`config.mk`:
```
export PLATFORM = ihp-sg13g2
export DESIGN_NAME = ps2_key_tracker
export DESIGN_NICKNAME = d
export VERILOG_FILES = /design/src/rtl/ps2_key_tracker.sv
export SDC_FILE = /design/constraint.sdc
export NUM_CORES = 1
export LEC_CHECK = 0
export ABC_AREA = 1
export BUFFER_PORTS_ARGS = -buffer_cell sg13g2_buf_4
export CAP_MARGIN = 20
export CORE_MARGIN = 35
export CORE_UTILIZATION = 55
export CTS_BUF_LIST = sg13g2_buf_8
export DETAILED_ROUTE_END_ITERATION = 8
export GPL_TIMING_DRIVEN = 0
export HOLD_SLACK_MARGIN = 0.08
export MAX_ROUTING_LAYER = Metal4
export PLACE_DENSITY_LB_ADDON = 0.08
export SLEW_MARGIN = 20
export SYNTH_ARGS = -nofsm -noshare
export SYNTH_HDL_FRONTEND = slang
export SYNTH_SLANG_ARGS = --single-unit
```
`constraint.sdc`:
```
create_clock -name clk -period 6 [get_ports clk]
set_input_delay 0.3 -clock clk [delete_from_list [all_inputs] [get_ports clk]]
set_output_delay 0.3 -clock clk [all_outputs]
set_load 0.02 [all_outputs]
```
`src/rtl/ps2_key_tracker.sv`:
```
// PS/2 keyboard receiver, byte FIFO, scan-code decoder and held-key table.
// Optional build macro KEY_TYPEMATIC_FILTER_EN drops auto-repeat makes of held keys.
module ps2_key_tracker #(
   parameter int FIFO_DEPTH  = 8,
   parameter int MAX_KEYS    = 6,
   parameter int TIMEOUT_CYC = 5000
) (
   input  logic                         clk,
   input  logic                         clr,
   input  logic                         ps2_clk,
   input  logic                         ps2_data,
   output logic                         ev_valid,
   input  logic                         ev_ready,
   output logic [7:0]                   ev_code,
   output logic                         ev_ext,
   output logic                         ev_break,
   output logic [$clog2(MAX_KEYS+1)-1:0] held_count,
   output logic                         shift,
   output logic                         ctrl,
   output logic                         alt,
   output logic                         caps,
   output logic                         overflow,
   output logic                         frame_err
);

   localparam int AW = $clog2(FIFO_DEPTH);
   localparam int CW = $clog2(MAX_KEYS+1);
   localparam int TW = $clog2(TIMEOUT_CYC+1);
   localparam int IW = (MAX_KEYS > 1) ? $clog2(MAX_KEYS) : 1;

`ifdef KEY_TYPEMATIC_FILTER_EN
   localparam bit FILT = 1'b1;
`else
   localparam bit FILT = 1'b0;
`endif

   typedef enum logic [2:0] {IDLE, EXT, BRK, EXT_BRK, EMIT} st_t;

   // synchronisers: both lines see three flops; kc_q only remembers the last clock level
   logic [2:0]    kc_s;
   logic [2:0]    kd_s;
   logic          kc_q;
   logic          fall;
   logic          bit_d;

   always_ff @(posedge clk or posedge clr) begin
      if (clr) begin
         kc_s <= '0;
         kd_s <= '0;
         kc_q <= 1'b0;
      end else begin
         kc_s <= {kc_s[1:0], ps2_clk};
         kd_s <= {kd_s[1:0], ps2_data};
         kc_q <= kc_s[2];
      end
   end

   assign fall  = kc_q & ~kc_s[2];
   assign bit_d = kd_s[2];

   logic [3:0]    bit_cnt;
   logic [7:0]    sr;
   logic [7:0]    rx_byte;
   logic          par_ok;
   logic          wr_en;
   logic [TW-1:0] idle_cnt;

   always_ff @(posedge clk or posedge clr) begin
      if (clr) begin
         bit_cnt   <= '0;
         sr        <= '0;
         rx_byte   <= '0;
         par_ok    <= 1'b0;
         wr_en     <= 1'b0;
         idle_cnt  <= '0;
         frame_err <= 1'b0;
      end else begin
         frame_err <= 1'b0;
         wr_en     <= 1'b0;
         if (fall) begin
            idle_cnt <= '0;
            unique case (bit_cnt)
               4'd0: begin
                  if (!bit_d) bit_cnt <= 4'd1;
                  else        frame_err <= 1'b1;
               end
               4'd9: begin
                  par_ok  <= ^{sr, bit_d};
                  bit_cnt <= 4'd10;
               end
               4'd10: begin
                  bit_cnt <= '0;
                  rx_byte <= sr;
                  if (bit_d && par_ok) wr_en     <= 1'b1;
                  else                 frame_err <= 1'b1;
               end
               default: begin
                  sr      <= {bit_d, sr[7:1]};
                  bit_cnt <= bit_cnt + 4'd1;
               end
            endcase
         end else if (bit_cnt != 4'd0) begin
            if (idle_cnt == TW'(TIMEOUT_CYC)) begin
               bit_cnt  <= '0;
               idle_cnt <= '0;
            end else begin
               idle_cnt <= idle_cnt + 1'b1;
            end
         end else begin
            idle_cnt <= '0;
         end
      end
   end

   logic [7:0]  mem [FIFO_DEPTH];
   logic [AW:0] wp;
   logic [AW:0] rp;
   logic        full;
   logic        empty;
   logic        rd;
   logic        wr_ok;
   logic [7:0]  head;
   st_t         st;

   assign empty = (wp == rp);
   assign full  = (wp[AW] != rp[AW]) && (wp[AW-1:0] == rp[AW-1:0]);
   assign rd    = (st != EMIT) && !empty;
   assign wr_ok = wr_en && (!full || rd);
   assign head  = mem[rp[AW-1:0]];

   always_ff @(posedge clk) begin
      if (wr_ok) mem[wp[AW-1:0]] <= rx_byte;
   end

   always_ff @(posedge clk or posedge clr) begin
      if (clr) begin
         wp       <= '0;
         rp       <= '0;
         overflow <= 1'b0;
      end else begin
         if (wr_ok) wp <= wp + 1'b1;
         if (rd)    rp <= rp + 1'b1;
         if (wr_en && full && !rd) overflow <= 1'b1;
      end
   end

   logic [8:0]          tkey [MAX_KEYS];
   logic [MAX_KEYS-1:0] tval;
   logic                cur_ext;
   logic                is_brk;
   logic [8:0]          key_in;
   logic                hit;
   logic                free;
   logic [IW-1:0]       hit_idx;
   logic [IW-1:0]       free_idx;
   logic                ign;
   logic                done;
   st_t                 nst;

   assign cur_ext = (st == EXT) || (st == EXT_BRK);
   assign is_brk  = (st == BRK) || (st == EXT_BRK);
   assign key_in  = {cur_ext, head};
   assign ign     = (head == 8'h00) || (head == 8'hAA) || (head == 8'hEE)
                 || (head == 8'hFA) || (head == 8'hFE);

   always_comb begin
      hit      = 1'b0;
      free     = 1'b0;
      hit_idx  = '0;
      free_idx = '0;
      shift    = 1'b0;
      ctrl     = 1'b0;
      alt      = 1'b0;
      for (int i = 0; i < MAX_KEYS; i++) begin
         if (tval[i]) begin
            if (tkey[i] == key_in) begin
               hit     = 1'b1;
               hit_idx = IW'(i);
            end
            if (tkey[i] == 9'h012 || tkey[i] == 9'h059) shift = 1'b1;
            if (tkey[i][7:0] == 8'h14) ctrl = 1'b1;
            if (tkey[i][7:0] == 8'h11) alt  = 1'b1;
         end
      end
      for (int i = MAX_KEYS - 1; i >= 0; i--) begin
         if (!tval[i]) begin
            free     = 1'b1;
            free_idx = IW'(i);
         end
      end
   end

   always_comb begin
      done = 1'b0;
      nst  = st;
      unique case (st)
         IDLE: begin
            if      (head == 8'hE0) nst = EXT;
            else if (head == 8'hF0) nst = BRK;
            else if (!ign)          done = 1'b1;
         end
         EXT: begin
            if (head == 8'hF0) nst = EXT_BRK;
            else               done = 1'b1;
         end
         BRK, EXT_BRK: done = 1'b1;
         default: ;
      endcase
   end

   always_ff @(posedge clk or posedge clr) begin
      if (clr) begin
         st         <= IDLE;
         ev_valid   <= 1'b0;
         ev_code    <= '0;
         ev_ext     <= 1'b0;
         ev_break   <= 1'b0;
         held_count <= '0;
         caps       <= 1'b0;
         tval       <= '0;
         for (int i = 0; i < MAX_KEYS; i++) tkey[i] <= '0;
      end else if (st == EMIT) begin
         if (ev_ready) begin
            ev_valid <= 1'b0;
            st       <= IDLE;
         end
      end else if (rd) begin
         if (!done) begin
            st <= nst;
         end else if (!is_brk && hit && FILT) begin
            st <= IDLE;
         end else begin
            st       <= EMIT;
            ev_valid <= 1'b1;
            ev_code  <= head;
            ev_ext   <= cur_ext;
            ev_break <= is_brk;
            if (is_brk && hit) begin
               tval[hit_idx] <= 1'b0;
               held_count    <= held_count - CW'(1);
            end
            if (!is_brk && !hit && free) begin
               tval[free_idx] <= 1'b1;
               tkey[free_idx] <= key_in;
               held_count     <= held_count + CW'(1);
            end
            if (!is_brk && key_in == 9'h058) caps <= ~caps;
         end
      end
   end

endmodule

```
[Word level (Yosys, flattened, before mapping)]
Memory sizes are Yosys's and may differ from the RTL's.
Index checks and enable logic that the tools add are counted.
Word-level totals
  word-level logic and storage cells: 273
  output and inout port bits: 20
  input port bits: 5
  bits in writable memories: 64
  register bits after elaboration: 130
  memories: 1
Cells by class
  reduce and logical (&&, ||, !) cells: 54
  muxes and demuxes: 118
  bitwise gates (word level): 9
  add/subtract/negate cells: 6
  equality and inequality tests: 52
  magnitude comparators: 6
Memories
  mem: depth 8, width 8, read ports 1, clocked after memory_dff 0, wr ports 1, line 115  | logic [7:0] mem [FIFO_DEPTH];
Operators with widths (count)
  8-bit by 5-bit equality test with 1-bit output, second input constant: 12
  1-bit 2-to-1 mux: 74
  3-bit 2-to-1 mux: 23
  9-bit by 7-bit equality test with 1-bit output, second input constant: 7
  54-bit bitwise mux: 1
  9-bit by 5-bit equality test with 1-bit output, second input constant: 6
  9-bit equality test: 6
  8-bit equality test, second input constant: 6
  13-bit 2-to-1 mux: 3
  6-bit 2-to-1 mux: 5
  9-bit demux with 3-bit select: 1
  4-bit 2-to-1 mux: 4
  13-bit by 1-bit adder with 13-bit output, second input constant: 1
  13-bit equality test, second input constant: 1
  1-bit logical AND: 13
  1-bit logical OR: 13
  4-bit by 1-bit adder with 4-bit output, second input constant: 3
  4-bit one-hot mux with 3 select lines: 1
  4-bit AND reduction: 3
  2-bit nonzero test: 5
  9-bit 2-to-1 mux: 1
  3-bit AND reduction: 3
  9-bit parity: 1
  4-bit equality test, second input constant: 2
  other kinds (35): 50

[Longest topological paths before layout]
Gate-level depths: netlist of the first run.
  word-level depth: 25
  depth in mapped cells: 24
  mapped depth without buffers: 21

[Worst setup path after synthesis of the first run]
OpenSTA, ideal clock, no wires.
  path type: register to register
  from: reg rp[0]
  to: reg tkey[40] (netlist bit)
  setup time: 0.127 ns
  data required time: 5.873 ns
  cell stages (with the launch flop): 22
  data arrival time: 1.749 ns
  clock period less this slack: 1.876 ns
  path buffers: 7
  path slack: 4.124 ns
  path through: dfrbpq_1 -> buf_16 -> inv_4 -> buf_8 -> nand3_1 -> nor2b_1 -> nand2_1 -> nand2_2 -> buf_8 -> buf_4 -> xnor2_1 -> nor3_1 -> nand2_1 -> nor2b_1 -> nor2_2 -> nand4_1 -> buf_4 -> nor2_2 -> nand2_2 -> buf_8 -> buf_16 -> o21ai_1
On the way
  longest elaborated chain between the ends: 18
  elaborated cells on any way between the ends: 43
  classes of those cells: 13 x eq/ne; 18 x mux; 11 x reduce/logical; 1 x memory
Ends and longest elaborated chain
  from (decl): line 117  | logic [AW:0] rp;
  from (signal assigned): line 142  | if (rd) rp <= rp + 1'b1;
  memory read 8 x 8 bit
  9-bit equality test: line 176  | if (tkey[i] == key_in) begin
  1-bit 2-to-1 mux: line 176
  1-bit 2-to-1 mux: line 175  | if (tval[i]) begin
  1-bit 2-to-1 mux: line 176
  1-bit 2-to-1 mux: line 175
  1-bit 2-to-1 mux: line 176
  1-bit 2-to-1 mux: line 175
  1-bit 2-to-1 mux: line 176
  1-bit 2-to-1 mux: line 175
  1-bit 2-to-1 mux: line 176
  1-bit 2-to-1 mux: line 175
  1-bit 2-to-1 mux: line 176
  1-bit 2-to-1 mux: line 175
  1-bit zero test: line 242  | if (!is_brk && !hit && free) begin
  1-bit logical AND (2 in a row): line 242
  4-bit AND reduction (no source line)
  to (signal, indexed assignment): line 244  | tkey[free_idx] <= key_in;
  to (decl): line 147  | logic [8:0] tkey [MAX_KEYS];
Several ways; a longest one is shown, not always the timed one.
A chain may end at the register's enable or synchronous reset.

[Worst setup path after layout of the first run]
  from: reg rp[0]
  to: reg tkey[36] (netlist bit)
The elaborated chain is that of the path after synthesis.

==> results of run 1 <==
layout make-up:
cell class / count / area [sq um] / share of cell area [%]
plain buffers: 63 / 978 / 4.62
clock buffers: 49 / 1160 / 5.46
clock inverters: 2 / 10.9 / 0.0514
inverters: 114 / 651 / 3.08
multi-input cells: 852 / 7550 / 35.6
flip-flops and latches: 194 / 9500 / 44.9
tie cells: 64 / 464 / 2.19
repair buffers: 93 / 867 / 4.09
placed cells by master, fill, tap and decap left out, types with 21 or more instances in the layout:
cell type,Yosys,final
tiehi,1,64
nand3_1,76,76
nand2b_1,29,29
nand2_1,281,281
a21oi_1,35,35
nor3_1,39,39
buf_1,25,92
nand2_2,23,23
dfrbpq_1,194,194
buf_8,13,62
xnor2_1,43,43
o21ai_1,159,159
nor2_1,77,77
buf_4,15,39
nor2b_1,21,21
inv_1,109,111
routing by layer:
metal | track usage [%] | wire, microns | vias to the layer above
Metal1 | - | - | 4485
Metal2 | 17.3 | 18000 | 3934
Metal3 | 13.1 | 17700 | 194
Metal4 | 0.0196 | 1330 | 0
Metal5 | - | 0 | -
cells by family (layout without fill, tap and decap cells):
| logic type | count (synthesis) | after routing | share of synthesized area [%] |
|---|---|---|---|
| AOI/OAI and AO/OA | 206 | 206 | 10.2 |
| xor gates and xnor gates | 52 | 52 | 4.04 |
| buffers and inverters | 177 | 321 | 8.72 |
| other | 1 | 64 | 0.0388 |
| DFF | 194 | 194 | 50.9 |
| and+or+nand+nor | 594 | 594 | 26.1 |
registers in the layout, indices dropped and copies added (netlist names), 3 cells and up:
| name | count |
|---|---|
| idle_cnt | 13 |
| bit_cnt | 4 |
| rp | 4 |
| wp | 4 |
| tkey | 54 |
| mem | 64 |
| st | 3 |
| kc_s | 3 |
| ev_code | 8 |
| rx_byte | 8 |
| tval | 6 |
| kd_s | 3 |
| held_count | 3 |
| sr | 8 |
what timing repair did:
action,CTS,global route
setup buffers,0,0
setup endpoints to repair,0,0
hold buffers,2,0
endpoints found under the hold margin,2,0
critical path: stages, from the launching register on:
cell,delay (ns)
dfrbpq_1,0.21
buf_16,0.10
buf_4,0.09
buf_1,0.21
nand2b_1,0.10
nand3_1,0.07
nand2_1,0.10
nand2_1,0.07
buf_4,0.11
buf_1,0.25
buf_4,0.20
buf_1,0.29
nand2_1,0.10
nand3_1,0.06
nor2_1,0.05
nor2b_1,0.09
nor2_2,0.10
nand4_1,0.13
buf_4,0.12
nor2_2,0.13
nand2_2,0.08
buf_8,0.09
buf_1,0.17
buf_16,0.13
buf_1,0.16
o21ai_1,0.14
metrics by stage:
| step | utilization [%] | hold slack, ns | worst slack (ns) |
|---|---|---|---|
| 5_1_grt | 63.5 | 0.196 | 2.31 |
| 2_1_floorplan | - | 0.184 | 3.27 |
| 3_5_place_dp | 59.9 | 0.185 | 2.55 |
| 6_report | 63.5 | 0.192 | 2.53 |
| 4_1_cts | 63.5 | 0.193 | 2.55 |
| 3_3_place_gp | 58.4 | 0.184 | 2.32 |
report_power, final:
group | internal (W) | total [W] | switching [W]
clock | 0.000599 | 0.000965 | 0.000365
sequential | 0.00184 | 0.00187 | 0.0000293
combinational | 0.000360 | 0.000983 | 0.000623
total | 0.00280 | 0.00381 | 0.00102
worst paths after layout:
path                       cells after the start    start         end  slack, ns
setup / recovery                              25    rp[0]    tkey[36]       2.53
hold / removal                                 0  kd_s[1]     kd_s[2]       0.19
setup reg to reg                              25    rp[0]    tkey[36]       2.53
hold reg to reg                                0  kd_s[1]     kd_s[2]       0.19
max in group asynchronous                      7      clr  ev_code[1]       4.66
min in group asynchronous                      4      clr    tkey[14]       0.57
==> run summary, run 1 <==
Status -> finished with violations
Violated checks -> fanout limit
DRC viols -> 0
First-pass GRT wire length -> 57,600 microns
Tot Pwr -> 0.00381 W
Starting density of the core -> 56.0%
Vias/cell -> 6.02
Port-buffer cells -> 24
Io pins -> 25
Clock slew at reported path FFs -> 0.03 ns
VDD IR max -> 3.38 mV
DR iter-0 viols -> 498
Ant. Diodes -> 0
FF+latch count, synth -> 194
Core ar. -> 33,400 sq um
Avg Cell Area, Syn -> 15.3 sq um
ANT nets after route -> 0
Final Critical Period -> 3.47 ns
Max-fanout violation count -> 1
Synthesized area -> 18,700 sq um
WP data arrival -> 3.64 ns
RSZ-0062 raised after global routing -> no
Critical Path Source Type -> flip-flop
Yosys top cell area share -> 50.9%
Skew-Pair Late Insertion Delay -> 0.31 ns
Placed instance count -> 1,378
Fin. Hold Viols -> 0
Post-Layout Cell Count -> 1,431
Post-synthesis sequential area ratio -> 50.9%
Max Clk Rate -> 288 MHz
Root buffer cell -> buf_8
Die Span X -> 254 microns
Clock sink total -> 194
Fin crit share -> 57.9%
Share of layout cells above drive strength 1 -> 10.3%
Synth Flop Type -> dfrbpq_1
Drt total wl -> 37,100 microns
Req. time, crit path -> 6.17 ns
Worst-path fanout max -> 8
CTS Buf Count -> 49
Resized cells post-CTS -> 0
CTS H-tree lvls -> 5
Cell area power density -> 180 nW/um^2
Post-place instance area -> 20,000 sq um
Final GP Congestion -> 0.585
Post-synth top area cell -> dfrbpq_1
Number of global-route vias before repair -> 8,695
Total track usage -> 10.4%
Total grt overflow -> 0
Mapped Cells -> 1,224
CP Capture Type -> flip-flop
Tap cell count -> 0
WL/cell -> 25.9 microns
Max_cap viols -> 0
Fillers -> 1,721
Total Negative Setup Slacks -> 0 ns
Synth top area cells -> dfrbpq_1 (51%), nand2_1 (11%), o21ai_1 (7.7%)
CTS tree -> built
Critical path class -> flip-flop to flip-flop
Setup violators final -> 0
Max transition margin -> 85.8%
Routed via count -> 8,613
Site row count -> 48
Clock Skews -> 0.00855 ns
Static Leak -> 874 nW
Hpwl dp -> 27,900 microns
Layout area overhead -> 13.3%
Yosys warns -> 1
Largest net degree at the start of global routing -> 17
Top cells by count, synth -> nand2_1 (281), dfrbpq_1 (194), o21ai_1 (159), inv_1 (109), nor2_1 (77)
Clock Tree Buf Depth -> 3
1st-pass router iterations -> 4
DIE AREA -> 64,700 sq um
Post-route cell area -> 21,200 sq um
Yosys cell types -> 32
NumNets Final -> 1,436
Die Y -> 254 microns
Worst Tran Pin Value -> 0.355 ns
Top-count cell post-synth -> nand2_1
Initial antenna violation count -> 0
Tightest Hold Check Type -> flip-flop to flip-flop
Slew Limit Fails -> 0
(Power assumes the default switching activity.)
==> run 2: changes to the inputs <==
clock period = 3.1 ns   (was 6 ns; I/O delays follow)
==> run 2 against run 1 <==
Against the previous run:
- the flow still finishes with violations (fanout limit)
- sequential power rose by 93%
- sequential share of layout area decreased by 0.33 points
- first-iteration DRC count down 3.2%
- non-clock buffer count up 11
- largest cell class unchanged
- highest routed layer unchanged
==> run summary, run 2 (same netlist as run 1, synthesis figures left out) <==
Status -> finished with violations
Violated checks -> fanout limit
Vias/cell -> 6.00
CTS tree -> built
Number of global-route vias before repair -> 8,717
WP data arrival -> 3.11 ns
1st-pass router iterations -> 5
Tap cell count -> 0
Static Leak -> 866 nW
Worst-path fanout max -> 8
Total Negative Setup Slacks -> 0 ns
DRT Metal2 WL -> 18,400 microns
Placed instance count -> 1,378
Total track usage -> 10.4%
VDD IR max -> 6.65 mV
WL/cell -> 25.8 microns
DR iter-0 viols -> 482
Worst Tran Pin Value -> 0.319 ns
Max transition margin -> 87.3%
Core ar. -> 33,400 sq um
First-pass GRT wire length -> 57,700 microns
Req. time, crit path -> 3.27 ns
Post-Layout Cell Count -> 1,442
Metal2 GRT Util -> 17.4%
Final Critical Period -> 2.94 ns
Port-buffer cells -> 24
Ant. Diodes -> 0
Layout Utilization -> 64.0%
Critical Path Source Type -> flip-flop
Post-route cell area -> 21,300 sq um
DIE AREA -> 64,700 sq um
Commonest non-fill, non-tap cells in the layout -> nand2_1 (281), dfrbpq_1 (194), o21ai_1 (159), inv_1 (111), nor2_1 (77)
Critical path class -> flip-flop to flip-flop
Total grt overflow -> 0
Most Crowded Layer GR -> Metal2
Initial antenna violation count -> 0
Metal3 Wirelength -> 17,700 microns
Max Clk Rate -> 341 MHz
GRT Metal4 Usage -> 0.0393%
Setup violators final -> 0
Max_cap viols -> 0
ANT nets after route -> 0
WL Metal4 -> 1130 microns
Routed via count -> 8,653
Die Y -> 254 microns
Clock sink total -> 194
Metal3 Track Usage GR -> 13.1%
Final GP Congestion -> 0.585
RSZ-0062 raised after global routing -> no
Share of layout cells above drive strength 1 -> 12.2%
Root buffer cell -> buf_8
Hpwl dp -> 27,900 microns
Max FFs per register -> 64
Clock slew at reported path FFs -> 0.03 ns
Tightest Hold Check Type -> flip-flop to flip-flop
Die Span X -> 254 microns
Skew-Pair Late Insertion Delay -> 0.31 ns
Drt total wl -> 37,200 microns
Fillers -> 1,721
Clock Skews -> 0.00855 ns
Max-fanout violation count -> 1
Post-place instance area -> 20,000 sq um
Slew Limit Fails -> 0
Largest net degree at the start of global routing -> 17
DRC viols -> 0
Fin crit share -> 94.7%
Clock Tree Buf Depth -> 3
CTS Buf Count -> 49
Worst Hold Margin -> 0.192 ns
Layout area overhead -> 14.2%
NumNets Final -> 1,447
Cell area power density -> 350 nW/um^2
Starting density of the core -> 56.0%
Site row count -> 48
Commonest non-fill, non-tap cell in the layout -> nand2_1
CP Capture Type -> flip-flop
CTS H-tree lvls -> 5
Io pins -> 25
Fin. Hold Viols -> 0
-- run 2: cell count changes in the layout (fill, tap and decap cells not counted) --
cell and change:
buf_2 +23, nor3_2 +1, buf_1 -16, buf_4 +4
nor3_1 -1
-- run 2: final cells by class --
type | instances | area, sq um | share of cell area (%)
plain buffers | 63 | 978 | 4.58
multi-input cells | 852 | 7560 | 35.4
tie cells | 64 | 464 | 2.18
repair buffers | 104 | 1020 | 4.77
clock buffers | 49 | 1160 | 5.42
clock inverters | 2 | 10.9 | 0.0510
inverters | 114 | 651 | 3.05
flip-flops and latches | 194 | 9500 | 44.5
-- run 2: metal layers --
layer	vias up	part of all wire, %
Metal4	0	3.0
Metal5	-	0
Metal3	173	48
Metal1	4497	-
Metal2	3983	49
-- run 2: path summary, 6_finish.rpt --
check	slack, ns	cells after the start	endpoint	from
max	0.16	26	tkey[18]	rp[1]
min	0.19	0	kd_s[2]	kd_s[1]
max reg2reg	0.16	26	tkey[18]	rp[1]
min reg2reg	0.19	0	kd_s[2]	kd_s[1]
max in group asynchronous	1.90	7	ev_code[6]	clr
min in group asynchronous	0.42	4	tkey[14]	clr
-- run 2: timing repair --
action / 4_1_cts / 5_1_grt
setup buffers: 2 / 9
hold buffers: 2 / 0
endpoints found under the hold margin: 2 / 0
gates resized for setup: 10 / 18
pin swaps: 1 / 4
setup endpoints to repair: 59 / 49
-- run 2: critical path: stages, from the launching register on --
cell	delay [ns]
dfrbpq_1	0.21
buf_16	0.10
inv_8	0.02
nor2_2	0.07
buf_8	0.09
buf_1	0.17
nand2_1	0.09
nand4_1	0.08
buf_4	0.12
nand2_2	0.12
buf_8	0.12
buf_2	0.15
xnor2_1	0.12
nand2_1	0.04
nor2_1	0.04
nand2_2	0.06
nand2_2	0.06
nor2_2	0.12
nand4_1	0.12
buf_4	0.12
nor2_2	0.14
nand2_2	0.09
buf_8	0.09
buf_2	0.13
buf_16	0.10
buf_2	0.11
o21ai_1	0.11
-- run 2: power breakdown --
group | switching, W | total [W] | internal, W
Clock | 0.000710 | 0.00187 | 0.00116
Combinational | 0.00123 | 0.00200 | 0.000770
Sequential | 0.0000567 | 0.00361 | 0.00355
-- run 2: stage by stage --
stage	setup WS, ns	power [W]
after CTS	0.000588	0.00742
final	0.163	0.00748
after detailed placement	-0.348	0.00552
after floorplan	0.515	0.00493
after global placement	-0.440	0.00542
after global routing	0.00820	0.00778
==> run 3: changes to the inputs <==
CORE_ASPECT_RATIO = 1.25   (was default)
RECOVER_POWER = 50   (was default)
==> run 3 against run 2 <==
Against the previous run:
- the run still ends with fanout limit unresolved
- sequential cell count unchanged
- clock-buffer cell count unchanged
- worst setup slack improved by 0.0020 ns
- largest cell class unchanged
- final cell count is essentially flat
- global-route usage up 0.64 points
- non-clock buffer count down 1
- highest routed layer unchanged
==> run summary, run 3 (same netlist as run 1, synthesis figures left out) <==
Clock slew at reported path FFs -> 0.03 ns
Critical path class -> flip-flop to flip-flop
Slew Limit Fails -> 0
Tightest Hold Check Type -> flip-flop to flip-flop
Post-Layout Cell Count -> 1,441
Hpwl dp -> 29,700 microns
Fin crit share -> 94.7%
Commonest non-fill, non-tap cells in the layout -> nand2_1 (280), dfrbpq_1 (194), o21ai_1 (159), inv_1 (111), buf_1 (93)
Violated checks -> fanout limit
Share of layout cells above drive strength 1 -> 10.8%
Root buffer cell -> buf_8
Site row count -> 53
Max-fanout violation count -> 1
Top Metal Used -> Metal4
Routed via count -> 8,902
Placed instance count -> 1,378
CP Capture Type -> flip-flop
RR Startpoint -> rp[0]
CTS H-tree lvls -> 5
WHS Path Cells -> 0
Total track usage -> 11.0%
CTS tree -> built
Commonest non-fill, non-tap cell in the layout -> nand2_1
Critical Path Source Type -> flip-flop
Fin. Hold Viols -> 0
Max transition margin -> 85.4%
Reg-to-reg slack, setup -> 0.17 ns
Core ar. -> 33,000 sq um
Ant. Diodes -> 0
Final GP Congestion -> 0.605
First-pass GRT wire length -> 60,100 microns
1st-pass router iterations -> 5
Starting density of the core -> 56.7%
WL Metal4 -> 2800 microns
Final Critical Period -> 2.93 ns
RSZ-0062 raised after global routing -> no
NumNets Final -> 1,446
Setup violators final -> 0
Largest net degree at the start of global routing -> 17
Total grt overflow -> 0
DRC viols -> 0
Clock sink total -> 194
Drt total wl -> 39,600 microns
Worst-path fanout max -> 8
Max_cap viols -> 0
VDD IR max -> 21.1 mV
Static Leak -> 844 nW
Worst hold endpoint -> kd_s[2]
Port-buffer cells -> 24
Fillers -> 1,717
ANT nets after route -> 0
Tot Pwr -> 0.00756 W
Req. time, crit path -> 3.27 ns
Reg2reg path depth -> 26
DIE AREA -> 64,800 sq um
Cell area power density -> 356 nW/um^2
Die Span X -> 235 microns
Status -> finished with violations
DR iter-0 viols -> 543
Number of global-route vias before repair -> 8,808
Worst Tran Pin Value -> 0.365 ns
CTS Buf Count -> 49
DRT Metal2 WL -> 20,900 microns
Tap cell count -> 0
WP data arrival -> 3.11 ns
Max Clk Rate -> 341 MHz
Io pins -> 25
Clock Tree Buf Depth -> 3
Metal3 Wirelength -> 15,800 microns
Hold_sp -> kd_s[1]
Post-route cell area -> 21,200 sq um
Layout area overhead -> 13.6%
Max FFs per register -> 64
FF-to-FF End -> tkey[31]
Post-place instance area -> 20,000 sq um
Vias/cell -> 6.18
Clock Skews -> 0.00629 ns
Skew-Pair Late Insertion Delay -> 0.31 ns
WL/cell -> 27.5 microns
Die Y -> 276 microns
Initial antenna violation count -> 0
[run 3: cell types whose count changed in the layout (fill, tap and decap cells not counted), sizes merged]
cell and delta:
dlygate4sd2 +3, buf -4
[run 3: worst max-delay path by stage]
| stage | slack, ns | depth (start not counted) | endpoint | from |
|---|---|---|---|---|
| 4_1_cts | 0.002 | 26 | tkey[28] | rp[0] |
| 3_5_place_dp | -0.43 | 25 | tkey[28] | rp[0] |
| 5_1_grt | 0.0006 | 26 | tkey[32] | rp[0] |
| 3_3_place_gp | -0.51 | 2 | held_count[2] | clr |
| 2_1_floorplan | 0.51 | 1 | bit_cnt[0] | clr |
| 6_report | 0.17 | 26 | tkey[31] | rp[0] |
[run 3: per-layer routing]
metal,vias up,global-route usage (%)
Metal1,4501,-
Metal2,4116,20.4
Metal3,285,11.6
Metal4,0,0.957
Metal5,-,-
[run 3: report_power, final]
group          internal [W]  switching, W
clock               0.00116      0.000712
sequential          0.00355     0.0000584
combinational      0.000784       0.00129
[run 3: worst max-delay path: stages, from the launching register on]
cell	delay (ns)
dfrbpq_1	0.21
buf_16	0.10
inv_4	0.03
buf_8	0.07
buf_2	0.13
nand3_1	0.05
nor2b_1	0.12
nand2_2	0.11
nand2_2	0.06
buf_8	0.07
buf_2	0.15
buf_4	0.16
buf_4	0.15
xnor2_1	0.10
nor3_1	0.06
nand2_1	0.04
nor2b_1	0.06
nor2_2	0.10
nand4_1	0.13
buf_4	0.12
nor2_2	0.13
nand2_2	0.08
buf_8	0.09
buf_2	0.13
buf_16	0.10
buf_2	0.12
o21ai_1	0.11
[run 3: area by class of cell]
type                    instances  area (sq um)  share of cell area (%)
plain buffers                  63           978                    4.61
tie cells                      64           464                    2.19
clock inverters                 2          10.9                  0.0513
multi-input cells             852          7560                    35.6
inverters                     114           651                    3.07
clock buffers                  49          1160                    5.45
repair buffers                103           905                    4.27
flip-flops and latches        194          9500                    44.8
[run 3: per-stage QoR]
stage	TNS, ns	setup WS, ns	utilization [%]	hold slack (ns)
6_report	0	0.166	64.3	0.191
5_1_grt	0	0.000644	64.3	0.191
4_1_cts	0	0.00168	64.5	0.190
3_5_place_dp	-18.27	-0.434	60.6	0.184
3_3_place_gp	-56.77	-0.507	59.1	0.184
2_1_floorplan	0	0.515	-	0.184
[run 3: timing repair]
item                                   CTS  global route
setup buffers                            6             4
resized for setup                       17            14
pin swaps                                4             3
hold buffers                             2             0
setup endpoints to repair               60            52
endpoints found under the hold margin    2             0
